Note: the PDK is modified. The flow below ran on IHP SG13G2 with a modified .lib file, in which the cells' delays, pin capacitances and power were randomly rescaled. The results are therefore not those of the original IHP SG13G2. The other PDK files (.lef, .gds, wire RC) are unchanged.

**config.mk**
```make
export PLATFORM = ihp-sg13g2
export DESIGN_NAME = fpu_addsub_seq
export DESIGN_NICKNAME = d
export VERILOG_FILES = /design/src/rtl/fpu_addsub_seq.sv
export SDC_FILE = /design/constraint.sdc
export NUM_CORES = 1
export LEC_CHECK = 0
export BUFFER_PORTS_ARGS = -buffer_cell sg13g2_buf_1
export CORE_ASPECT_RATIO = 0.7
export CORE_MARGIN = 30
export CORE_UTILIZATION = 40
export DETAILED_ROUTE_END_ITERATION = 7
export LIB_FILES = /design/modified/sg13g2_stdcell_typ_1p20V_25C.lib
export PLACE_DENSITY_LB_ADDON = 0.3
export SYNTH_ARGS = -nofsm -noshare
export SYNTH_HDL_FRONTEND = slang
export SYNTH_SLANG_ARGS = --single-unit
```
**constraint.sdc**
```tcl
create_clock -name clk -period 4.6 [get_ports clk]
set_input_delay 0.23 -clock clk [delete_from_list [all_inputs] [get_ports clk]]
set_output_delay 0.23 -clock clk [all_outputs]
set_load 0.01 [all_outputs]
```
**src/rtl/fpu_addsub_seq.sv**
```systemverilog
// Iterative binary32 add/subtract; one-bit-per-clock alignment and normalization.
// Define FPU_ROUND_NEAREST_EN for round-to-nearest-even; default build truncates.
module fpu_addsub_seq (
  input  logic        clk,
  input  logic        reset,
  input  logic        start,
  input  logic        op_sub,
  input  logic [31:0] a,
  input  logic [31:0] b,
  output logic        busy,
  output logic        done,
  output logic [31:0] result,
  output logic [2:0]  flags
);

  localparam int unsigned EXP_W = 10;
  localparam int unsigned MAN_W = 27;
  localparam int unsigned SUM_W = 28;
  localparam int unsigned CNT_W = 5;

  localparam logic [2:0] S_IDLE   = 3'd0;
  localparam logic [2:0] S_UNPACK = 3'd1;
  localparam logic [2:0] S_ALIGN  = 3'd2;
  localparam logic [2:0] S_ADD    = 3'd3;
  localparam logic [2:0] S_NORM   = 3'd4;
  localparam logic [2:0] S_ROUND  = 3'd5;
  localparam logic [2:0] S_DONE   = 3'd6;

  logic [2:0]              state_q, state_d;
  logic [31:0]             opa_q, opa_d, opb_q, opb_d;
  logic                    sign_q, sign_d;
  logic                    eff_sub_q, eff_sub_d;
  logic                    zero_q, zero_d;
  logic signed [EXP_W-1:0] exp_q, exp_d;
  logic [MAN_W-1:0]        mx_q, mx_d, my_q, my_d;
  logic [SUM_W-1:0]        sum_q, sum_d;
  logic [CNT_W-1:0]        cnt_q, cnt_d;
  logic                    busy_q, busy_d, done_q, done_d;
  logic [31:0]             result_q, result_d;
  logic [2:0]              flags_q, flags_d;

  // Operand decode, flush-to-zero and magnitude ordering for UNPACK
  logic [7:0]  ea_c, eb_c, ex_c, ey_c, diff_c;
  logic [22:0] fa_c, fb_c, fx_c, fy_c;
  logic        a_nan_c, b_nan_c, a_inf_c, b_inf_c, a_ge_c, sx_c, sy_c;
  logic [CNT_W-1:0] dcl_c;

  assign ea_c    = opa_q[30:23];
  assign eb_c    = opb_q[30:23];
  assign fa_c    = (ea_c == 8'd0) ? 23'd0 : opa_q[22:0];
  assign fb_c    = (eb_c == 8'd0) ? 23'd0 : opb_q[22:0];
  assign a_nan_c = (ea_c == 8'hFF) && (opa_q[22:0] != 23'd0);
  assign b_nan_c = (eb_c == 8'hFF) && (opb_q[22:0] != 23'd0);
  assign a_inf_c = (ea_c == 8'hFF) && (opa_q[22:0] == 23'd0);
  assign b_inf_c = (eb_c == 8'hFF) && (opb_q[22:0] == 23'd0);
  assign a_ge_c  = {ea_c, fa_c} >= {eb_c, fb_c};
  assign ex_c    = a_ge_c ? ea_c : eb_c;
  assign ey_c    = a_ge_c ? eb_c : ea_c;
  assign fx_c    = a_ge_c ? fa_c : fb_c;
  assign fy_c    = a_ge_c ? fb_c : fa_c;
  assign sx_c    = a_ge_c ? opa_q[31] : opb_q[31];
  assign sy_c    = a_ge_c ? opb_q[31] : opa_q[31];
  assign diff_c  = ex_c - ey_c;
  assign dcl_c   = (diff_c > 8'd26) ? 5'd26 : diff_c[4:0];

  // Mantissa add and rounding datapath
  logic [SUM_W-1:0]        sum_c;
  logic                    round_inc_c;
  logic [24:0]             rnd_c;
  logic signed [EXP_W-1:0] exp_fin_c;
  logic [22:0]             man_fin_c;

  assign sum_c = eff_sub_q ? (SUM_W'({1'b0, mx_q}) - SUM_W'({1'b0, my_q}))
                           : (SUM_W'({1'b0, mx_q}) + SUM_W'({1'b0, my_q}));

`ifdef FPU_ROUND_NEAREST_EN
  assign round_inc_c = sum_q[2] & (sum_q[1] | sum_q[0] | sum_q[3]);
`else
  assign round_inc_c = 1'b0;
`endif

  assign rnd_c     = {1'b0, sum_q[26:3]} + 25'(round_inc_c);
  assign exp_fin_c = exp_q + $signed({9'd0, rnd_c[24]});
  assign man_fin_c = rnd_c[24] ? rnd_c[23:1] : rnd_c[22:0];

  always_ff @(posedge clk or posedge reset) begin
    if (reset) begin
      state_q   <= S_IDLE;
      opa_q     <= 32'd0;
      opb_q     <= 32'd0;
      sign_q    <= 1'b0;
      eff_sub_q <= 1'b0;
      zero_q    <= 1'b0;
      exp_q     <= '0;
      mx_q      <= '0;
      my_q      <= '0;
      sum_q     <= '0;
      cnt_q     <= '0;
      busy_q    <= 1'b0;
      done_q    <= 1'b0;
      result_q  <= 32'd0;
      flags_q   <= 3'd0;
    end else begin
      state_q   <= state_d;
      opa_q     <= opa_d;
      opb_q     <= opb_d;
      sign_q    <= sign_d;
      eff_sub_q <= eff_sub_d;
      zero_q    <= zero_d;
      exp_q     <= exp_d;
      mx_q      <= mx_d;
      my_q      <= my_d;
      sum_q     <= sum_d;
      cnt_q     <= cnt_d;
      busy_q    <= busy_d;
      done_q    <= done_d;
      result_q  <= result_d;
      flags_q   <= flags_d;
    end
  end

  always_comb begin
    state_d   = state_q;
    opa_d     = opa_q;
    opb_d     = opb_q;
    sign_d    = sign_q;
    eff_sub_d = eff_sub_q;
    zero_d    = zero_q;
    exp_d     = exp_q;
    mx_d      = mx_q;
    my_d      = my_q;
    sum_d     = sum_q;
    cnt_d     = cnt_q;
    busy_d    = busy_q;
    done_d    = 1'b0;
    result_d  = result_q;
    flags_d   = flags_q;

    case (state_q)
      S_IDLE: begin
        if (start) begin
          opa_d   = a;
          opb_d   = {b[31] ^ op_sub, b[30:0]};
          busy_d  = 1'b1;
          state_d = S_UNPACK;
        end
      end
      S_UNPACK: begin
        if ((ea_c == 8'hFF) || (eb_c == 8'hFF)) begin
          if (a_nan_c || b_nan_c || (a_inf_c && b_inf_c && (opa_q[31] != opb_q[31]))) begin
            result_d = 32'h7FC0_0000;
            flags_d  = 3'b100;
          end else begin
            result_d = {(a_inf_c ? opa_q[31] : opb_q[31]), 8'hFF, 23'd0};
            flags_d  = 3'b000;
          end
          done_d  = 1'b1;
          state_d = S_DONE;
        end else begin
          sign_d    = sx_c;
          eff_sub_d = sx_c ^ sy_c;
          exp_d     = $signed({2'b00, ex_c});
          mx_d      = {(ex_c != 8'd0), fx_c, 3'b000};
          my_d      = {(ey_c != 8'd0), fy_c, 3'b000};
          cnt_d     = dcl_c;
          state_d   = (dcl_c != 5'd0) ? S_ALIGN : S_ADD;
        end
      end
      S_ALIGN: begin
        // Bits falling off the end are kept alive in the sticky bit
        my_d  = {1'b0, my_q[26:2], my_q[1] | my_q[0]};
        cnt_d = cnt_q - 5'd1;
        if (cnt_q == 5'd1) state_d = S_ADD;
      end
      S_ADD: begin
        sum_d  = sum_c;
        zero_d = (sum_c == '0);
        if (sum_c == '0) begin
          sign_d  = 1'b0;
          state_d = S_ROUND;
        end else if (sum_c[27] || !sum_c[26]) begin
          state_d = S_NORM;
        end else begin
          state_d = S_ROUND;
        end
      end
      S_NORM: begin
        if (sum_q[27]) begin
          sum_d   = {1'b0, sum_q[27:2], sum_q[1] | sum_q[0]};
          exp_d   = exp_q + 10'sd1;
          state_d = S_ROUND;
        end else begin
          sum_d = {sum_q[26:0], 1'b0};
          exp_d = exp_q - 10'sd1;
          if (sum_q[25]) state_d = S_ROUND;
        end
      end
      S_ROUND: begin
        if (zero_q) begin
          result_d = 32'd0;
          flags_d  = 3'b000;
        end else if (exp_fin_c >= 10'sd255) begin
          result_d = {sign_q, 8'hFF, 23'd0};
          flags_d  = 3'b010;
        end else if (exp_fin_c <= 10'sd0) begin
          result_d = {sign_q, 31'd0};
          flags_d  = 3'b001;
        end else begin
          result_d = {sign_q, exp_fin_c[7:0], man_fin_c};
          flags_d  = 3'b000;
        end
        done_d  = 1'b1;
        state_d = S_DONE;
      end
      S_DONE: begin
        busy_d  = 1'b0;
        state_d = S_IDLE;
      end
      default: begin
        busy_d  = 1'b0;
        state_d = S_IDLE;
      end
    endcase
  end

  assign busy   = busy_q;
  assign done   = done_q;
  assign result = result_q;
  assign flags  = flags_q;

endmodule

```
**ihp-sg13g2_excerpts/config.mk**
```make
# Some lines of ihp-sg13g2/config.mk
# The design's config.mk overrides what is set with ?=.
export DONT_USE_CELLS += \
sg13g2_lgcp_1 \
sg13g2_sighold \
sg13g2_slgcp_1 \
sg13g2_dfrbp_2
export IO_PLACER_V ?= Metal2
export IO_PLACER_H ?= Metal3
export MIN_ROUTING_LAYER    ?= Metal2
export MAX_ROUTING_LAYER    ?= Metal5
```
**ihp-sg13g2_excerpts/tech.lef**
```lef
# Some lines of ihp-sg13g2/lef/sg13g2_tech.lef
LAYER Metal1
  TYPE ROUTING ;
  DIRECTION HORIZONTAL ;
  PITCH 0.42 ;
  WIDTH 0.16 ;
END Metal1
LAYER Metal2
  TYPE ROUTING ;
  DIRECTION VERTICAL ;
  PITCH 0.48 ;
  WIDTH 0.20 ;
END Metal2
LAYER Metal3
  TYPE ROUTING ;
  DIRECTION HORIZONTAL ;
  PITCH 0.42 ;
  WIDTH 0.20 ;
END Metal3
LAYER Metal4
  TYPE ROUTING ;
  DIRECTION VERTICAL ;
  PITCH 0.48 ;
  WIDTH 0.20 ;
END Metal4
LAYER Metal5
  TYPE ROUTING ;
  DIRECTION HORIZONTAL ;
  PITCH 0.42 ;
  WIDTH 0.20 ;
END Metal5
# Some lines of ihp-sg13g2/lef/sg13g2_stdcell.lef
SITE CoreSite
  CLASS CORE ;
  SIZE 0.48 BY 3.78 ;
END CoreSite
```
**ihp-sg13g2_excerpts/setRC.tcl**
```tcl
# Some lines of ihp-sg13g2/setRC.tcl
# Resistance in kohm and capacitance in pF, per um of wire. Final timing uses extracted values instead.
set_layer_rc -layer Metal2 -resistance 2.53519E-03 -capacitance 1.69121E-04
set_layer_rc -layer Metal3 -resistance 1.54329E-03 -capacitance 1.82832E-04
set_layer_rc -layer Metal4 -resistance 6.31424E-04 -capacitance 1.66454E-04
set_layer_rc -layer Metal5 -resistance 6.84051E-04 -capacitance 8.57431E-05
set_wire_rc -signal -resistance 2.07259E-03 -capacitance 1.73072E-04
set_wire_rc -clock -resistance 2.48603E-03 -capacitance 1.44812E-04
```
**ihp-sg13g2_excerpts/modified/cells.lib**
```liberty
/* modified .lib: these are not the original PDK's values */
/* An excerpt, not the whole library; the values are the modified ones that the flow read. It holds,
   for a selection of cell families, the type with the most instances after synthesis (run 1). Some
   cells of the worst setup path after synthesis (run 1) are included. Some of that path's arcs have
   their delay table, with only the index points near the path's slews and loads. Where several
   tables fit an arc's edges, the slowest sets its delay; tables that set no delay on this path are
   left out. Further tables are examples, with their first few index points only. Other cells,
   attributes and tables are omitted. */
/* /design/modified/sg13g2_stdcell_typ_1p20V_25C.lib (modified) */
library (sg13g2_stdcell_typ_1p20V_25C) {
  delay_model : table_lookup;
  capacitive_load_unit (1,pf);
  leakage_power_unit : "1pW";
  time_unit : "1ns";
  voltage_unit : "1V";
  nom_voltage : 1.2;
  power_lut_template (POWER_7x7ds1) {
    variable_1 : input_transition_time;
    variable_2 : total_output_net_capacitance;
  }
  lu_table_template (TIMING_DELAY_7x7ds1) {
    variable_1 : input_net_transition;
    variable_2 : total_output_net_capacitance;
  }
  power_lut_template (passive_POWER_7x1ds1) {
    variable_1 : input_transition_time;
  }
  cell (sg13g2_a21oi_1) {
    area : 9.072;
    cell_leakage_power : 90.4368;
    pin (Y) {
      direction : "output";
      function : "!((A1*A2)+B1)";
    }
    pin (A1) {
      direction : "input";
      capacitance : 0.00256183;
    }
    pin (A2) {
      direction : "input";
      capacitance : 0.00259207;
    }
    pin (B1) {
      direction : "input";
      capacitance : 0.00244655;
    }
  }
  cell (sg13g2_a221oi_1) {
    area : 14.5152;
    pin (Y) {
      direction : "output";
      function : "!((A1*A2)+(B1*B2)+C1)";
      timing () {
        related_pin : "A1";
        timing_sense : negative_unate;
        timing_type : combinational;
        when : "(A2 * !B1 * !B2 * !C1)";
        cell_fall (TIMING_DELAY_7x7ds1) {
          index_1 ("0.0186, 0.0966");
          index_2 ("0.001, 0.0234");
          values ( \
            "0.041049, 0.121121", \
            "0.0699446, 0.154818" \
          );
        }
      }
    }
    pin (A1) {
      direction : "input";
      capacitance : 0.00252157;
    }
    pin (A2) {
      direction : "input";
      capacitance : 0.0025521;
    }
    pin (B1) {
      direction : "input";
      capacitance : 0.00248585;
    }
    pin (B2) {
      direction : "input";
      capacitance : 0.0025675;
    }
    pin (C1) {
      direction : "input";
      capacitance : 0.00242752;
    }
  }
  cell (sg13g2_and2_1) {
    area : 9.072;
    cell_leakage_power : 125.225;
    pin (X) {
      direction : "output";
      function : "(A*B)";
    }
    pin (A) {
      direction : "input";
      capacitance : 0.00200862;
    }
    pin (B) {
      direction : "input";
      capacitance : 0.00200353;
    }
  }
  cell (sg13g2_and3_1) {
    area : 12.7008;
    pin (X) {
      direction : "output";
      function : "(A*B*C)";
      timing () {
        related_pin : "C";
        timing_sense : positive_unate;
        timing_type : combinational;
        cell_rise (TIMING_DELAY_7x7ds1) {
          index_1 ("0.0186, 0.0966");
          index_2 ("0.001, 0.0234, 0.039");
          values ( \
            "0.0926694, 0.160492, 0.200187", \
            "0.1188, 0.18721, 0.226817" \
          );
        }
      }
    }
    pin (A) {
      direction : "input";
      capacitance : 0.00200322;
    }
    pin (B) {
      direction : "input";
      capacitance : 0.00198638;
    }
    pin (C) {
      direction : "input";
      capacitance : 0.00199276;
    }
  }
  cell (sg13g2_buf_1) {
    area : 7.2576;
    cell_leakage_power : 108.111;
    pin (X) {
      direction : "output";
      function : "A";
    }
    pin (A) {
      direction : "input";
      capacitance : 0.00169754;
    }
  }
  cell (sg13g2_buf_8) {
    area : 23.5872;
    pin (X) {
      direction : "output";
      function : "A";
      timing () {
        related_pin : "A";
        timing_sense : positive_unate;
        timing_type : combinational;
        cell_rise (TIMING_DELAY_7x7ds1) {
          index_1 ("0.0186, 0.0966");
          index_2 ("0.001, 0.1872, 0.312");
          values ( \
            "0.045255, 0.104256, 0.139788", \
            "0.0758796, 0.135833, 0.171245" \
          );
        }
      }
    }
    pin (A) {
      direction : "input";
      capacitance : 0.00642433;
    }
  }
  cell (sg13g2_dfrbpq_1) {
    area : 48.9888;
    cell_leakage_power : 382.887;
    pin (Q) {
      direction : "output";
      function : "IQ";
      timing () {
        related_pin : "CLK";
        timing_sense : non_unate;
        timing_type : rising_edge;
        cell_fall (TIMING_DELAY_7x7ds1) {
          index_1 ("0.0186, 0.0966, 0.174");
          index_2 ("0.001, 0.0234, 0.039");
          values ( \
            "0.111085, 0.150565, 0.175486", \
            "0.138164, 0.177734, 0.202754", \
            "0.156367, 0.195917, 0.22091" \
          );
        }
      }
    }
    pin (CLK) {
      direction : "input";
      capacitance : 0.00254811;
      internal_power () {
        rise_power (passive_POWER_7x1ds1) {
          index_1 ("0.0186, 0.0966, 0.174");
          values ( \
            "0.00607574, 0.00586328, 0.00587779" \
          );
        }
      }
    }
    pin (D) {
      direction : "input";
      capacitance : 0.00130605;
    }
    pin (RESET_B) {
      direction : "input";
      capacitance : 0.00467973;
    }
    ff (IQ,IQN) {
      clear : "RESET_B'";
      clocked_on : "CLK";
      next_state : "D";
    }
  }
  cell (sg13g2_inv_1) {
    area : 5.4432;
    cell_leakage_power : 50.4026;
    pin (Y) {
      direction : "output";
      function : "!(A)";
      timing () {
        related_pin : "A";
        timing_sense : negative_unate;
        timing_type : combinational;
        cell_rise (TIMING_DELAY_7x7ds1) {
          index_1 ("0.0186, 0.0966, 0.174");
          index_2 ("0.001, 0.0234");
          values ( \
            "0.0156292, 0.0645216", \
            "0.0302734, 0.096808", \
            "0.0375891, 0.122383" \
          );
        }
      }
    }
    pin (A) {
      direction : "input";
      capacitance : 0.00243733;
    }
  }
  cell (sg13g2_mux2_1) {
    area : 18.144;
    cell_leakage_power : 236.485;
    pin (X) {
      direction : "output";
      function : "(!S*A0)+(S*A1)";
      timing () {
        related_pin : "S";
        timing_sense : negative_unate;
        timing_type : combinational;
        when : "(A0 * !A1)";
        cell_fall (TIMING_DELAY_7x7ds1) {
          index_1 ("0.0186, 0.0966");
          index_2 ("0.001, 0.0234");
          values ( \
            "0.0956388, 0.141232", \
            "0.118674, 0.164218" \
          );
        }
      }
      internal_power () {
        related_pin : "S";
        rise_power (POWER_7x7ds1) {
          index_1 ("0.0186, 0.0966, 0.174");
          index_2 ("0.001, 0.0234, 0.039");
          values ( \
            "0.00698911, 0.00728217, 0.00730335", \
            "0.00691878, 0.00719698, 0.00724195", \
            "0.00689476, 0.00711844, 0.00716587" \
          );
        }
      }
    }
    pin (A0) {
      direction : "input";
      capacitance : 0.00278055;
    }
    pin (A1) {
      direction : "input";
      capacitance : 0.00288461;
    }
    pin (S) {
      direction : "input";
      capacitance : 0.00505031;
    }
  }
  cell (sg13g2_nand2_1) {
    area : 7.2576;
    cell_leakage_power : 88.5577;
    pin (Y) {
      direction : "output";
      function : "!(A*B)";
    }
    pin (A) {
      direction : "input";
      capacitance : 0.00251076;
    }
    pin (B) {
      direction : "input";
      capacitance : 0.00259096;
    }
  }
  cell (sg13g2_nand2_2) {
    area : 10.8864;
    pin (Y) {
      direction : "output";
      function : "!(A*B)";
      timing () {
        related_pin : "A";
        timing_sense : negative_unate;
        timing_type : combinational;
        cell_fall (TIMING_DELAY_7x7ds1) {
          index_1 ("0.0186, 0.0966, 0.174");
          index_2 ("0.001, 0.0468, 0.078");
          values ( \
            "0.0172106, 0.0796619, 0.120891", \
            "0.0301718, 0.105329, 0.147058", \
            "0.0374848, 0.127623, 0.171912" \
          );
        }
      }
    }
    pin (A) {
      direction : "input";
      capacitance : 0.00486471;
    }
    pin (B) {
      direction : "input";
      capacitance : 0.00497042;
    }
  }
  cell (sg13g2_nor2_1) {
    area : 7.2576;
    cell_leakage_power : 53.071;
    pin (Y) {
      direction : "output";
      function : "!(A+B)";
    }
    pin (A) {
      direction : "input";
      capacitance : 0.00276702;
    }
    pin (B) {
      direction : "input";
      capacitance : 0.00265634;
    }
  }
  cell (sg13g2_nor2_2) {
    area : 10.8864;
    pin (Y) {
      direction : "output";
      function : "!(A+B)";
      timing () {
        related_pin : "B";
        timing_sense : negative_unate;
        timing_type : combinational;
        cell_rise (TIMING_DELAY_7x7ds1) {
          index_1 ("0.0186, 0.0966");
          index_2 ("0.001, 0.0234, 0.039");
          values ( \
            "0.0232957, 0.0744879, 0.108731", \
            "0.0386887, 0.0999315, 0.134944" \
          );
        }
      }
    }
    pin (A) {
      direction : "input";
      capacitance : 0.00528102;
    }
    pin (B) {
      direction : "input";
      capacitance : 0.00509993;
    }
  }
  cell (sg13g2_o21ai_1) {
    area : 9.072;
    cell_leakage_power : 94.98;
    pin (Y) {
      direction : "output";
      function : "!((A1+A2)*B1)";
      timing () {
        related_pin : "A2";
        timing_sense : negative_unate;
        timing_type : combinational;
        cell_rise (TIMING_DELAY_7x7ds1) {
          index_1 ("0.0186, 0.0966");
          index_2 ("0.001, 0.0234, 0.039");
          values ( \
            "0.0421083, 0.155782, 0.23309", \
            "0.0632861, 0.181434, 0.258996" \
          );
        }
      }
      internal_power () {
        related_pin : "B1";
        rise_power (POWER_7x7ds1) {
          index_1 ("0.0186, 0.0966, 0.174");
          index_2 ("0.001, 0.0234, 0.039");
          values ( \
            "0.00107021, 0.00139475, 0.00138993", \
            "0.000973288, 0.00124559, 0.00127022", \
            "0.00106699, 0.00115418, 0.00124035" \
          );
        }
      }
    }
    pin (A1) {
      direction : "input";
      capacitance : 0.0034727;
    }
    pin (A2) {
      direction : "input";
      capacitance : 0.00344082;
    }
    pin (B1) {
      direction : "input";
      capacitance : 0.00330592;
    }
  }
  cell (sg13g2_or2_1) {
    area : 9.072;
    cell_leakage_power : 110.299;
    pin (X) {
      direction : "output";
      function : "(A+B)";
    }
    pin (A) {
      direction : "input";
      capacitance : 0.0025675;
    }
    pin (B) {
      direction : "input";
      capacitance : 0.002389;
    }
  }
  cell (sg13g2_or4_1) {
    area : 14.5152;
    pin (X) {
      direction : "output";
      function : "(A+B+C+D)";
      timing () {
        related_pin : "A";
        timing_sense : positive_unate;
        timing_type : combinational;
        cell_fall (TIMING_DELAY_7x7ds1) {
          index_1 ("0.0186, 0.0966");
          index_2 ("0.001, 0.0234, 0.039");
          values ( \
            "0.158376, 0.232298, 0.267202", \
            "0.180634, 0.254538, 0.290052" \
          );
        }
      }
    }
    pin (A) {
      direction : "input";
      capacitance : 0.00269136;
    }
    pin (B) {
      direction : "input";
      capacitance : 0.00259704;
    }
    pin (C) {
      direction : "input";
      capacitance : 0.00256297;
    }
    pin (D) {
      direction : "input";
      capacitance : 0.00247758;
    }
  }
  cell (sg13g2_xnor2_1) {
    area : 14.5152;
    cell_leakage_power : 136.337;
    pin (Y) {
      direction : "output";
      function : "!(A^B)";
      timing () {
        related_pin : "A";
        timing_sense : non_unate;
        timing_type : combinational;
        cell_rise (TIMING_DELAY_7x7ds1) {
          index_1 ("0.0186, 0.0966, 0.174");
          index_2 ("0.001, 0.0234");
          values ( \
            "0.0359014, 0.123034", \
            "0.0540789, 0.144265", \
            "0.0653712, 0.162602" \
          );
        }
      }
    }
    pin (A) {
      direction : "input";
      capacitance : 0.00393525;
    }
    pin (B) {
      direction : "input";
      capacitance : 0.00356182;
    }
  }
}
```
# results with the modified .lib
Word-level counts from Yosys, hierarchy flattened
Cells that the tools add are included.
W data, S select, Z words.
{"block": "totals", "regBits": 201, "word_cells": 130}
{"block": "op_classes", "n_addsub": 6, "n_lt_le_gt_ge": 4, "n_eq_ne": 15, "mux": 48, "n_bitwise": 6, "n_reduce_logical": 36}
{"cell": "$mux W32", "n": 3}
{"cell": "$mux W23", "n": 4}
{"cell": "$pmux W32 S2", "n": 1}
{"cell": "$mux W31", "n": 2}
{"cell": "$mux W28", "n": 2}
{"cell": "$pmux W28 S2", "n": 1}
{"cell": "$pmux W27 S2", "n": 1}
{"cell": "$logic_not A23 Y1", "n": 2}
{"cell": "$reduce_bool A23 Y1", "n": 2}
{"cell": "$ge A31 B31 Y1", "n": 1}
{"cell": "$add A27 B27 Y28", "n": 1}
{"cell": "$logic_not A28 Y1", "n": 1}
{"cell": "$sub A27 B27 Y28", "n": 1}
{"cell": "$mux W27", "n": 1}
{"cell": "$mux W3", "n": 7}
{"cell": "$mux W10", "n": 2}
{"cell": "$pmux W10 S2", "n": 1}
{"cell": "$pmux W3 S6", "n": 1}
{"cell": "$eq A8 B8 Y1 const B", "n": 2}
{"cell": "$logic_not A8 Y1", "n": 2}
{"cell": "$mux W8", "n": 2}
{"cell": "$reduce_bool A8 Y1", "n": 2}
{"cell": "$reduce_and A2 Y1", "n": 6}
{"cell": "$mux W1", "n": 11}
{"cell": "30 further kinds", "n": 56}

Longest topological paths before layout
Gate-level depths: netlist (run 1).
{"block": "depth", "depth_word": 11, "ltp_mapped": 20, "depth_no_buf": 14}

Worst setup path after synthesis (run 1)
No wires, ideal clock.
{"block": "synth_timing", "kind": "register to register", "startpoint": "reg opb_q[28]", "endpoint": "reg cnt_q[1]", "setup_ns": 0.084, "arrival_time_ns": 1.590, "setup_slack_ns": 2.925, "stages_incl_launch_ff": 20, "n_path_buf": 5, "period_less_slack_ns": 1.675, "path_cell_list": "dfrbpq_1 -> buf_16 -> or4_1 -> buf_8 -> o21ai_1 -> buf_2 -> mux2_1 -> nand3b_1 -> a221oi_1 -> o21ai_1 -> nand2_2 -> nor2_2 -> buf_16 -> mux2_2 -> o21ai_1 -> mux4_1 -> and3_1 -> buf_8 -> nand3b_1 -> a21o_1"}
{"block": "synth_via", "elab_chain_cells": 9, "word_cells_on_any_way": 14, "cone_classes": "add/sub: 1; order compare: 2; eq/ne: 2; mux: 6; reduce/logical: 3"}
{"item": "from (decl)", "line_no": "30", "text": "logic [31:0] opa_q, opa_d, opb_q, opb_d;"}
{"item": "from (signal assigned)", "line_no": "106", "text": "opb_q <= opb_d;"}
{"item": "$logic_not A8 Y1", "line_no": "51", "text": "assign fb_c = (eb_c == 8'd0) ? 23'd0 : opb_q[22:0];"}
{"item": "$mux W23", "line_no": "51"}
{"item": "$ge A31 B31 Y1", "line_no": "56", "text": "assign a_ge_c = {ea_c, fa_c} >= {eb_c, fb_c};"}
{"item": "$mux W8, on equally long branches", "line_no": "57, 58"}
{"item": "$sub A8 B8 Y8", "line_no": "63", "text": "assign diff_c = ex_c - ey_c;"}
{"item": "$gt A8 B5 Y1", "line_no": "64", "text": "assign dcl_c = (diff_c > 8'd26) ? 5'd26 : diff_c[4:0];"}
{"item": "$mux W5", "line_no": "64"}
{"item": "$mux W5", "line_no": "149", "text": "if ((ea_c == 8'hFF) || (eb_c == 8'hFF)) begin"}
{"item": "$pmux W5 S2", "line_no": "139", "text": "case (state_q)"}
{"item": "to (signal assigned)", "line_no": "114", "text": "cnt_q <= cnt_d;"}
{"item": "to (decl)", "line_no": "37", "text": "logic [CNT_W-1:0] cnt_q, cnt_d;"}
Parallel ways exist; a longest one is shown, timed or not. The select of a mux whose other input is x is not followed.
A chain may end at the register's enable or synchronous reset.

Worst setup path in the final report (run 1)
{"block": "layout_timing", "startpoint": "reg opa_q[29]", "endpoint": "reg mx_q[26]"}
{"block": "layout_via", "elab_chain_cells": 5, "word_cells_on_any_way": 9, "cone_classes": "order compare: 1; eq/ne: 1; mux: 2; bitwise: 1; reduce/logical: 4"}
{"item": "from (decl)", "line_no": "30"}
{"item": "from (signal assigned)", "line_no": "105", "text": "opa_q <= opa_d;"}
{"item": "$logic_not A8 Y1", "line_no": "50", "text": "assign fa_c = (ea_c == 8'd0) ? 23'd0 : opa_q[22:0];"}
{"item": "$mux W23", "line_no": "50"}
{"item": "$ge A31 B31 Y1", "line_no": "56"}
{"item": "$mux W8", "line_no": "57", "text": "assign ex_c = a_ge_c ? ea_c : eb_c;"}
{"item": "$reduce_bool A8 Y1", "line_no": "163", "text": "mx_d = {(ex_c != 8'd0), fx_c, 3'b000};"}
{"item": "to (signal assigned)", "line_no": "111", "text": "mx_q <= mx_d;"}
{"item": "to (decl)", "line_no": "35", "text": "logic [MAN_W-1:0] mx_q, mx_d, my_q, my_d;"}
Parallel ways exist; a longest one is shown, timed or not.

Use of the excerpt's cells after synthesis (run 1)
{"cell_type": "o21ai_1", "n": 229, "area_um2": 2077.5}
{"cell_type": "buf_1", "n": 202, "area_um2": 1466.0}
{"cell_type": "dfrbpq_1", "n": 201, "area_um2": 9846.7}
{"cell_type": "nand2_1", "n": 175, "area_um2": 1270.1}
{"cell_type": "mux2_1", "n": 129, "area_um2": 2340.6}
{"cell_type": "a21oi_1", "n": 123, "area_um2": 1115.9}
{"cell_type": "nor2_1", "n": 115, "area_um2": 834.6}
{"cell_type": "inv_1", "n": 87, "area_um2": 473.6}
{"cell_type": "a221oi_1", "n": 57, "area_um2": 827.4}
{"cell_type": "xnor2_1", "n": 39, "area_um2": 566.1}
{"cell_type": "and2_1", "n": 36, "area_um2": 326.6}
{"cell_type": "or2_1", "n": 27, "area_um2": 244.9}
{"cell_type": "buf_8", "n": 20, "area_um2": 471.7}
{"cell_type": "and3_1", "n": 10, "area_um2": 127.0}
{"cell_type": "or4_1", "n": 7, "area_um2": 101.6}
{"cell_type": "nor2_2", "n": 3, "area_um2": 32.7}
{"cell_type": "nand2_2", "n": 2, "area_um2": 21.8}
{"cell_type": "types not in the excerpt (21)", "n": 501, "area_um2": 5686.4}
{"cell_type": "total", "n": 1963, "area_um2": 27831.1}

Slew, load and delay along the worst setup path after synthesis (run 1)
No wires, ideal clock.
{"block": "synth_launch", "kind": "register to register", "launch_clk_at_ns": 0.0000}
{"cell_type": "dfrbpq_1", "pins": "CLK to Q", "edge_in_out": "rise to fall", "in_slew_ns": 0.0000, "fanout": 1, "load_pF": 0.0126, "arc_delay_ns": 0.1250, "t_out_ns": 0.1250}
{"cell_type": "buf_16", "pins": "A to X", "edge_in_out": "fall to fall", "in_slew_ns": 0.0343, "fanout": 10, "load_pF": 0.0269, "arc_delay_ns": 0.0609, "t_out_ns": 0.1859}
{"cell_type": "or4_1", "pins": "A to X", "edge_in_out": "fall to fall", "in_slew_ns": 0.0175, "fanout": 1, "load_pF": 0.0063, "arc_delay_ns": 0.1756, "t_out_ns": 0.3615}
{"cell_type": "buf_8", "pins": "A to X", "edge_in_out": "fall to fall", "in_slew_ns": 0.0448, "fanout": 7, "load_pF": 0.0322, "arc_delay_ns": 0.0701, "t_out_ns": 0.4317}
{"cell_type": "o21ai_1", "pins": "A1 to Y", "edge_in_out": "fall to rise", "in_slew_ns": 0.0230, "fanout": 1, "load_pF": 0.0020, "arc_delay_ns": 0.0543, "t_out_ns": 0.4860}
{"cell_type": "buf_2", "pins": "A to X", "edge_in_out": "rise to rise", "in_slew_ns": 0.0424, "fanout": 6, "load_pF": 0.0188, "arc_delay_ns": 0.0768, "t_out_ns": 0.5628}
{"cell_type": "mux2_1", "pins": "S to X", "edge_in_out": "rise to fall", "in_slew_ns": 0.0407, "fanout": 1, "load_pF": 0.0025, "arc_delay_ns": 0.1052, "t_out_ns": 0.6680}
{"cell_type": "nand3b_1", "pins": "B to Y", "edge_in_out": "fall to rise", "in_slew_ns": 0.0237, "fanout": 2, "load_pF": 0.0050, "arc_delay_ns": 0.0265, "t_out_ns": 0.6945}
{"cell_type": "a221oi_1", "pins": "A1 to Y", "edge_in_out": "rise to fall", "in_slew_ns": 0.0281, "fanout": 1, "load_pF": 0.0034, "arc_delay_ns": 0.0531, "t_out_ns": 0.7476}
{"cell_type": "o21ai_1", "pins": "A1 to Y", "edge_in_out": "fall to rise", "in_slew_ns": 0.0546, "fanout": 2, "load_pF": 0.0070, "arc_delay_ns": 0.0880, "t_out_ns": 0.8356}
{"cell_type": "nand2_2", "pins": "A to Y", "edge_in_out": "rise to fall", "in_slew_ns": 0.0768, "fanout": 4, "load_pF": 0.0157, "arc_delay_ns": 0.0500, "t_out_ns": 0.8856}
{"cell_type": "nor2_2", "pins": "B to Y", "edge_in_out": "fall to rise", "in_slew_ns": 0.0433, "fanout": 1, "load_pF": 0.0130, "arc_delay_ns": 0.0573, "t_out_ns": 0.9429}
{"cell_type": "buf_16", "pins": "A to X", "edge_in_out": "rise to rise", "in_slew_ns": 0.0558, "fanout": 9, "load_pF": 0.0410, "arc_delay_ns": 0.0664, "t_out_ns": 1.0092}
{"cell_type": "mux2_2", "pins": "S to X", "edge_in_out": "rise to fall", "in_slew_ns": 0.0209, "fanout": 3, "load_pF": 0.0091, "arc_delay_ns": 0.1206, "t_out_ns": 1.1298}
{"cell_type": "o21ai_1", "pins": "A2 to Y", "edge_in_out": "fall to rise", "in_slew_ns": 0.0316, "fanout": 1, "load_pF": 0.0028, "arc_delay_ns": 0.0549, "t_out_ns": 1.1848}
{"cell_type": "mux4_1", "pins": "A2 to X", "edge_in_out": "rise to rise", "in_slew_ns": 0.0480, "fanout": 1, "load_pF": 0.0020, "arc_delay_ns": 0.1097, "t_out_ns": 1.2944}
{"cell_type": "and3_1", "pins": "C to X", "edge_in_out": "rise to rise", "in_slew_ns": 0.0227, "fanout": 1, "load_pF": 0.0065, "arc_delay_ns": 0.1108, "t_out_ns": 1.4052}
{"cell_type": "buf_8", "pins": "A to X", "edge_in_out": "rise to rise", "in_slew_ns": 0.0413, "fanout": 5, "load_pF": 0.0131, "arc_delay_ns": 0.0580, "t_out_ns": 1.4632}
{"cell_type": "nand3b_1", "pins": "C to Y", "edge_in_out": "rise to fall", "in_slew_ns": 0.0172, "fanout": 1, "load_pF": 0.0024, "arc_delay_ns": 0.0421, "t_out_ns": 1.5054}
{"cell_type": "a21o_1", "pins": "A2 to X", "edge_in_out": "fall to fall", "in_slew_ns": 0.0305, "fanout": 1, "load_pF": 0.0013, "arc_delay_ns": 0.0850, "t_out_ns": 1.5904}
{"block": "synth_path_end", "arrival_time_ns": 1.5904, "t_required_ns": 4.5157, "setup_slack_ns": 2.9253}

# results with the modified .lib
==> results of run 1 <==
## cells in the mapped netlist, types with 3 or more instances
cell type,count,area share
buf_2,32,0.010
nor2_2,3,0.0012
and3_1,10,0.0046
nand2_1,175,0.046
inv_1,87,0.017
a21oi_2,6,0.0031
nor4_2,3,0.0023
o21ai_1,229,0.075
xnor2_1,39,0.020
or4_1,7,0.0037
nand3_1,43,0.014
a221oi_1,57,0.030
mux4_1,3,0.0041
and2_1,36,0.012
buf_4,39,0.020
nor3_1,29,0.0095
a21oi_1,123,0.040
nand2b_1,73,0.024
nor2_1,115,0.030
buf_8,20,0.017
buf_16,5,0.0081
or2_1,27,0.0088
nand3b_1,11,0.0050
dfrbpq_1,201,0.35
nand4_1,18,0.0070
a21o_1,34,0.016
mux2_1,129,0.084
nor4_1,31,0.012
nor2b_1,48,0.016
and4_1,5,0.0026
buf_1,202,0.053
xor2_1,18,0.0094
or3_1,4,0.0018
a22oi_1,95,0.037
## logic make-up after synthesis
kind of cell    count (synthesis)  share of synthesized area
flops                         201                      0.354
mux                           133                     0.0889
buf+inv                       385                      0.126
simple gates                  643                      0.202
xor+xnor                       57                     0.0297
compound gates                544                      0.200
## flip-flops by register name (all words and copies together), names as in the netlist, 5 cells and up
register and flops:
my_q 27, result 32, opa_q 32, opb_q 32, sum_q 28, mx_q 24, cnt_q 5, exp_q 10
## layer usage
metal	track usage	vias up	wire (µm)
Metal2	0.148	6301	26500
Metal5	0	-	45
Metal3	0.138	301	31600
Metal1	-	6938	-
Metal4	0.00126	8	1610
## layout make-up
cell class | instances | area, µm² | area share
repair buffers | 296 | 2150 | 0.0754
multi-input cells | 1377 | 14500 | 0.509
inverters | 87 | 474 | 0.0166
clock buffers | 34 | 1510 | 0.0530
flip-flops and latches | 201 | 9850 | 0.346
clock inverters | 1 | 18.1 | 0.000637
## worst max path at each step
| stage | start | end | slack (ps) | depth (start not counted) |
|---|---|---|---|---|
| global placement | opa_q[29] | my_q[7] | 2400 | 16 |
| floorplan | reset | busy | 1940 | 1 |
| CTS | opa_q[29] | mx_q[26] | 2250 | 19 |
| global route | opa_q[29] | mx_q[26] | 2040 | 19 |
| finish | opa_q[29] | mx_q[26] | 2210 | 19 |
| detailed placement | opa_q[29] | mx_q[7] | 2280 | 16 |
## critical path, stage by stage (launching register included)
cell and delay (ps):
dfrbpq_1 160, or4_1 290, buf_1 150, o21ai_1 160, a22oi_1 130, a21oi_1 90
or2_1 90, a21o_1 100, a21oi_2 70, nor2_2 110, buf_1 150, buf_1 130
buf_1 140, buf_1 150, nor2b_1 40, a21oi_1 80, nor2b_1 90, nand3_1 50
nor4_1 100, o21ai_1 50
## metrics by stage
| step | area (µm²) | hold WS, ps | setup slack, ps |
|---|---|---|---|
| finish | 28500 | 176 | 2210 |
| global route | 28500 | 145 | 2040 |
| CTS | 28500 | 139 | 2250 |
| detailed placement | 27000 | 191 | 2280 |
| global placement | 27000 | 188 | 2400 |
| floorplan | 27800 | 185 | 1940 |
==> summary.txt, run 1 <==
run status = complete, no violations
library cells used by synthesis = 38
root buffer cell = buf_16
CTS Hold Bufs = 0
DRT iter0 DRCs = 757
wire per inst = 29.9 µm
Hold Path End = opa_q[23]
Worst-path clk slew = 20 ps
Mean Syn Cell Area = 14.2 µm²
final hold violations = 0
Top FF cell, synth = dfrbpq_1
most frequent cells in the layout = buf_1, o21ai_1, dfrbpq_1
Tmin final = 2390 ps
total CTS buffers = 31
number of H-tree levels = 2
register area share after synthesis = 0.354
Hold Path Origin = a[23]
Worst EP arrival = 2490 ps
commonest non-fill, non-tap cell in the layout = buf_1
clock skew = 6.87 ps
hold path cells = 2
CTS tree = built
Worst R2R Start = opa_q[29]
Critical Path RT = 4700 ps
DIE AREA = 0.105 mm²
TritonCTS Sinks = 201
total number of vias = 13500
Post-Route WL = 59800 µm
clk buf depth = 3
R2R cell count = 19
initial antenna violation count = 0
number of global-route vias before repair = 13900
syn_nets = 2031
cts repair resizes = 0
global-route wire length before repair = 91900 µm
Slew Viols, Final = 0
All-Layer GR Usage = 0.0717
max-fanout violation count = 0
diode count = 0
kind of critical path = reg2reg
worst hold path class = in2reg
Starting Density = 0.403
CP startpoint kind = register
die height = 281 µm
antenna-violating nets left = 0
Synth Instances = 1963
Max Clk Rate = 418 MHz
worst skew pair latency = 190 ps
core area = 0.0690 mm²
pin count of the biggest net entering global routing = 9
Final #Nets = 2062
synth warn = 1
DR pass1 iterations = 4
Max-slew headroom = 0.811
max-cap viol count = 0
Slew @ Worst Pin = 473 ps
unrepaired setup endpoints after global routing = no
# DRC = 0
Post-CTS Setup Bufs = 0
remaining global-route overflow = 0
reg2reg setup slack = 2210 ps
fill count = 4360
GP Congestion = 0.528
Die Width = 375 µm
Ports = 105
layout cell share with drive strength beyond 1 = 0.0266
Setup crit end kind = register
Vias/cell = 6.79
Layout Cells excl Fill = 1996
I/O Buffers = 104
final worst-path cycle share = 0.520
Cell Area, Synth = 0.0278 mm²
setup_tns = 0 ps
P&R area growth vs syn = 2.36%
Final setup viols = 0
register bit count reported by yosys = 201
tap cells = 0
final core utilization = 0.413
r2r endpoint = mx_q[26]
post-DP HPWL = 49300 µm
dpl cells = 1961
row cnt = 58
peak fanout along the critical path = 8
Power of run 1 is not shown: default switching activity piles up to over one toggle a cycle in this logic, so the estimate is an artifact.
==> run 2: changes to the inputs <==
Clock period 4.6 ns to 2 ns, I/O delays scaled along.
# results with the modified .lib
==> summary.txt, run 2 (same netlist as run 1, synthesis figures left out) <==
row cnt = 58 (unchanged)
diode count = 0 (unchanged)
DR pass1 iterations = 5 (was 4)
TritonCTS Sinks = 201 (unchanged)
run status = complete, no violations (unchanged)
Max-slew headroom = 0.839 (was 0.811)
Tmin final = 1910 ps (was 2390 ps)
worst skew pair latency = 190 ps (about the same)
Setup crit end kind = register (unchanged)
worst path cell trace = buf_1, nor4_1, nand2_1, buf_1, nand2_1, a22oi_1, nand2b_1, nand4_1, a21oi_2, nor2_2, buf_2, buf_2, buf_1, nor2_1, a21oi_1, nand3_1, nor4_1, o21ai_1 (was or4_1, buf_1, o21ai_1, a22oi_1, a21oi_1, or2_1, a21o_1, a21oi_2, nor2_2, buf_1, buf_1, buf_1, buf_1, nor2b_1, a21oi_1, nor2b_1, nand3_1, nor4_1, o21ai_1)
area of the multi-input gates = 0.0145 mm² (about the same)
max-fanout violation count = 0 (unchanged)
critical path's largest stage delay = 250 ps (was 290 ps)
Starting Density = 0.403 (unchanged)
I/O Buffers = 104 (unchanged)
R2R cell count = 18 (was 19)
Crit path max-delay family = simple AND/OR/NAND/NOR gates (unchanged)
root buffer cell = buf_16 (unchanged)
worst hold slack = 47.9 ps (was 176 ps)
remaining global-route overflow = 0 (unchanged)
antenna-violating nets left = 0 (unchanged)
most frequent cells in the layout = buf_1, o21ai_1, dfrbpq_1 (unchanged)
Ports = 105 (unchanged)
Worst EP arrival = 2010 ps (was 2490 ps)
Final #Nets = 2123 (was 2062)
hold path cells = 2 (unchanged)
final hold violations = 0 (unchanged)
Metal3 wire len = 32100 µm (was 31600 µm)
Vias/cell = 6.76 (was 6.79)
most used cell along the critical path = buf_1 (unchanged)
number of global-route vias before repair = 14100 (was 13900)
Critical Path RT = 2100 ps (was 4700 ps)
All-Layer GR Usage = 0.0737 (was 0.0717)
Final setup viols = 0 (unchanged)
global-route wire length before repair = 94000 µm (was 91900 µm)
CP startpoint kind = register (unchanged)
Post-Route WL = 61600 µm (was 59800 µm)
CTS tree = built (unchanged)
Die Width = 375 µm (unchanged)
core area = 0.0690 mm² (unchanged)
final core utilization = 0.420 (was 0.413)
total CTS buffers = 31 (unchanged)
Slew @ Worst Pin = 404 ps (was 473 ps)
layout cell share with drive strength beyond 1 = 0.0345 (was 0.0266)
Max Clk Rate = 524 MHz (was 418 MHz)
dpl cells = 1996 (was 1961)
total number of vias = 13900 (was 13500)
kind of critical path = reg2reg (unchanged)
clk buf depth = 3 (unchanged)
fill count = 4282 (was 4360)
peak fanout along the critical path = 8 (unchanged)
CP max-delay cell = nor4_1 (was or4_1)
worst hold path class = in2reg (unchanged)
Routed Metal4 length = 2120 µm (was 1610 µm)
register area = 0.00985 mm² (unchanged)
final worst-path cycle share = 0.954 (was 0.520)
WP buf/inv = 5 (unchanged)
DIE AREA = 0.105 mm² (unchanged)
DRT Metal2 WL = 27300 µm (was 26500 µm)
unrepaired setup endpoints after global routing = yes (was no)
Layout Cells excl Fill = 2057 (was 1996)
wire per inst = 29.9 µm (about the same)
# DRC = 0 (unchanged)
P&R area growth vs syn = 4.17% (was 2.36%)
Worst path depth = 18 (was 19)
DRT iter0 DRCs = 671 (was 757)
max-cap viol count = 0 (unchanged)
number of H-tree levels = 2 (unchanged)
pin count of the biggest net entering global routing = 9 (unchanged)
Worst-path clk slew = 20 ps (about the same)
Design Area, Final = 0.0290 mm² (was 0.0285 mm²)
tap cells = 0 (unchanged)
die height = 281 µm (unchanged)
GP Congestion = 0.529 (was 0.528)
initial antenna violation count = 0 (unchanged)
commonest non-fill, non-tap cell in the layout = buf_1 (unchanged)
post-DP HPWL = 50200 µm (was 49300 µm)
CTS Hold Bufs = 0 (unchanged)
Slew Viols, Final = 0 (unchanged)
clock skew = 5.06 ps (was 6.87 ps)
DP Area = 0.0272 mm² (was 0.0270 mm²)
==> run 2: changes by cell type in the layout (fill, tap and decap cells not counted) <==
| cell | delta |
|---|---|
| nor4_2 | +1 |
| inv_2 | +2 |
| buf_2 | +16 |
| inv_1 | -1 |
| inv_8 | -1 |
| buf_16 | +1 |
| buf_1 | +45 |
| nor4_1 | -1 |
| buf_4 | -1 |
==> run 2: path summary, 6_finish.rpt <==
path	from	endpoint	slack, ps
max in group asynchronous	reset	mx_q[8]	1250
hold / removal	b[5]	opb_q[5]	50
setup / recovery	opa_q[29]	mx_q[26]	90
setup reg to reg	opa_q[29]	mx_q[26]	90
hold reg to reg	result[31]	result[31]	190
min in group asynchronous	reset	mx_q[26]	140
==> run 2: worst reg2reg max path, stage delays in order, from the launching register on <==
cell      delay (ps)
dfrbpq_1         120
buf_1             90
nor4_1           250
nand2_1          190
buf_1            100
nand2_1           40
a22oi_1           60
nand2b_1          60
nand4_1           50
a21oi_2           80
nor2_2           110
buf_2            120
buf_2            110
buf_1             90
nor2_1            30
a21oi_1          100
nand3_1           80
nor4_1           110
o21ai_1           50
==> run 2: cell type report <==
class / instances / area share
clock buffers: 34 / 0.0532
multi-input cells: 1377 / 0.500
clock inverters: 1 / 0.000250
inverters: 87 / 0.0164
repair buffers: 357 / 0.0904
flip-flops and latches: 201 / 0.340
==> run 2: what timing repair did <==
action | CTS | global route
setup buffers | 0 | 26
hold endpoints to repair | 0 | 0
gates resized for setup | 0 | 7
setup endpoints to repair | 0 | 29
==> run 2: routing by layer <==
layer / part of all wire / global-route usage
Metal5: 0.00094 / 0
Metal4: 0.034 / 0.00118
Metal3: 0.52 / 0.141
Metal2: 0.44 / 0.153
==> run 2: stage by stage <==
step | setup slack (ps) | setup TNS, ps
floorplan | 325 | 0
detailed placement | 58.6 | 0
global placement | 140 | 0
global route | -10.3 | -10.3
finish | 92.4 | 0
CTS | 60.0 | 0
Power of run 2 is left out for the same reason.
==> run 3: changes to the inputs <==
Settings changed: PLACE_DENSITY from default to 0.71, PLACE_DENSITY_LB_ADDON 0.3 to default, REMOVE_ABC_BUFFERS from default to 1.
# results with the modified .lib
==> summary.txt, run 3 (same netlist as run 1, synthesis figures left out) <==
Post-Route WL = 60100 µm (was 61600 µm)
Hold Path Origin = a[26] (was b[5])
DIE AREA = 0.105 mm² (unchanged)
initial antenna violation count = 0 (unchanged)
Starting Density = 0.403 (unchanged)
most frequent cells in the layout = buf_1, o21ai_1, dfrbpq_1 (unchanged)
root buffer cell = buf_16 (unchanged)
Tmin final = 1910 ps (about the same)
global-route wire length before repair = 93000 µm (was 94000 µm)
die height = 281 µm (unchanged)
I/O Buffers = 104 (unchanged)
row cnt = 58 (unchanged)
Worst-path clk slew = 20 ps (about the same)
tap cells = 0 (unchanged)
pin count of the biggest net entering global routing = 9 (unchanged)
wire per inst = 29.5 µm (was 29.9 µm)
clk buf depth = 3 (unchanged)
area of the multi-input gates = 0.0145 mm² (about the same)
Ports = 105 (unchanged)
fill count = 4300 (was 4282)
run status = complete, no violations (unchanged)
diode count = 0 (unchanged)
commonest non-fill, non-tap cell in the layout = buf_1 (unchanged)
core area = 0.0690 mm² (unchanged)
post-DP HPWL = 49000 µm (was 50200 µm)
number of global-route vias before repair = 14000 (was 14100)
total CTS buffers = 31 (unchanged)
final worst-path cycle share = 0.957 (was 0.954)
TritonCTS Sinks = 201 (unchanged)
CP max-delay cell = a221oi_1 (was nor4_1)
worst setup path start = mx_q[5] (was opa_q[29])
Die Width = 375 µm (unchanged)
Max-slew headroom = 0.839 (about the same)
# DRC = 0 (unchanged)
clock skew = 10.4 ps (was 5.06 ps)
Final setup viols = 0 (unchanged)
Final #Nets = 2100 (was 2123)
DRT iter0 DRCs = 716 (was 671)
Slew @ Worst Pin = 405 ps (was 404 ps)
P&R area growth vs syn = 3.44% (was 4.17%)
total number of vias = 13900 (about the same)
Worst EP arrival = 2020 ps (was 2010 ps)
max-fanout violation count = 0 (unchanged)
Crit path max-delay family = compound AO/OA/AOI/OAI gates (was simple AND/OR/NAND/NOR gates)
CTS tree = built (unchanged)
CTS Hold Bufs = 0 (unchanged)
DR pass1 iterations = 5 (unchanged)
worst hold path class = in2reg (unchanged)
final hold violations = 0 (unchanged)
Max Clk Rate = 523 MHz (was 524 MHz)
max-cap viol count = 0 (unchanged)
worst path cell trace = a22oi_1, o21ai_1, a21oi_1, a221oi_1, buf_2, a221oi_1, a221oi_1, or2_1, a221oi_1, a221oi_1, nor4_2, nand3_1, nand4_1, nor2b_1, o21ai_1 (was buf_1, nor4_1, nand2_1, buf_1, nand2_1, a22oi_1, nand2b_1, nand4_1, a21oi_2, nor2_2, buf_2, buf_2, buf_1, nor2_1, a21oi_1, nand3_1, nor4_1, o21ai_1)
Critical Path RT = 2100 ps (about the same)
critical path's largest stage delay = 200 ps (was 250 ps)
number of H-tree levels = 2 (unchanged)
worst hold slack = 47.6 ps (was 47.9 ps)
kind of critical path = reg2reg (unchanged)
Vias/cell = 6.82 (was 6.76)
final core utilization = 0.417 (was 0.420)
All-Layer GR Usage = 0.0724 (was 0.0737)
register area = 0.00985 mm² (unchanged)
GP Congestion = 0.518 (was 0.529)
most used cell along the critical path = a221oi_1 (was buf_1)
WP buf/inv = 1 (was 5)
Setup crit end kind = register (unchanged)
remaining global-route overflow = 0 (unchanged)
worst skew pair latency = 190 ps (about the same)
antenna-violating nets left = 0 (unchanged)
Worst R2R Start = mx_q[5] (was opa_q[29])
peak fanout along the critical path = 8 (unchanged)
Slew Viols, Final = 0 (unchanged)
layout cell share with drive strength beyond 1 = 0.0324 (was 0.0345)
CP startpoint kind = register (unchanged)
[run 3: area by class of cell]
cell class,count,share of cell area
Clock buffer,34,0.0525
Clock inverter,1,0.000630
Inverter,87,0.0164
Multi-Input combinational cell,1377,0.503
Sequential cell,201,0.342
Timing Repair Buffer,334,0.0850
[run 3: metrics by stage]
step	setup slack [ps]	TNS, ps	std cells	cell area [µm²]
after floorplan	-567	-118730	1665	24800
after global routing	-8.30	-8.30	2034	28800
after CTS	98.6	0	2021	28700
final	86.9	0	2034	28800
after global placement	197	0	1986	27200
after detailed placement	125	0	1986	27200
[run 3: worst paths after layout]
| path | cells past startpoint | slack, ps | endpoint |
|---|---|---|---|
| max in group asynchronous | 6 | 1220 | my_q[7] |
| hold reg to reg | 2 | 190 | result[31] |
| hold / removal | 2 | 50 | opa_q[26] |
| setup / recovery | 15 | 90 | state_q[0] |
| setup reg to reg | 15 | 90 | state_q[0] |
| min in group asynchronous | 2 | 150 | exp_q[0] |
[run 3: worst reg2reg max path: cells and delay by family (launching register included)]
| family | cells | stage delay, ps |
|---|---|---|
| compound gates | 9 | 1020 |
| buf+inv | 1 | 80 |
| simple gates | 5 | 550 |
| flops | 1 | 180 |
[run 3: repair_timing]
item	CTS	global route
setup endpoints to repair	0	42
gates resized for setup	0	3
setup buffers	0	13
[run 3: routing by layer]
metal,global-route usage,part of all wire,wire length (µm)
Metal5,0,0.0013,77
Metal2,0.158,0.46,27800
Metal4,0.000608,0.031,1860
Metal3,0.133,0.50,30300
Power of run 3 is left out for the same reason.
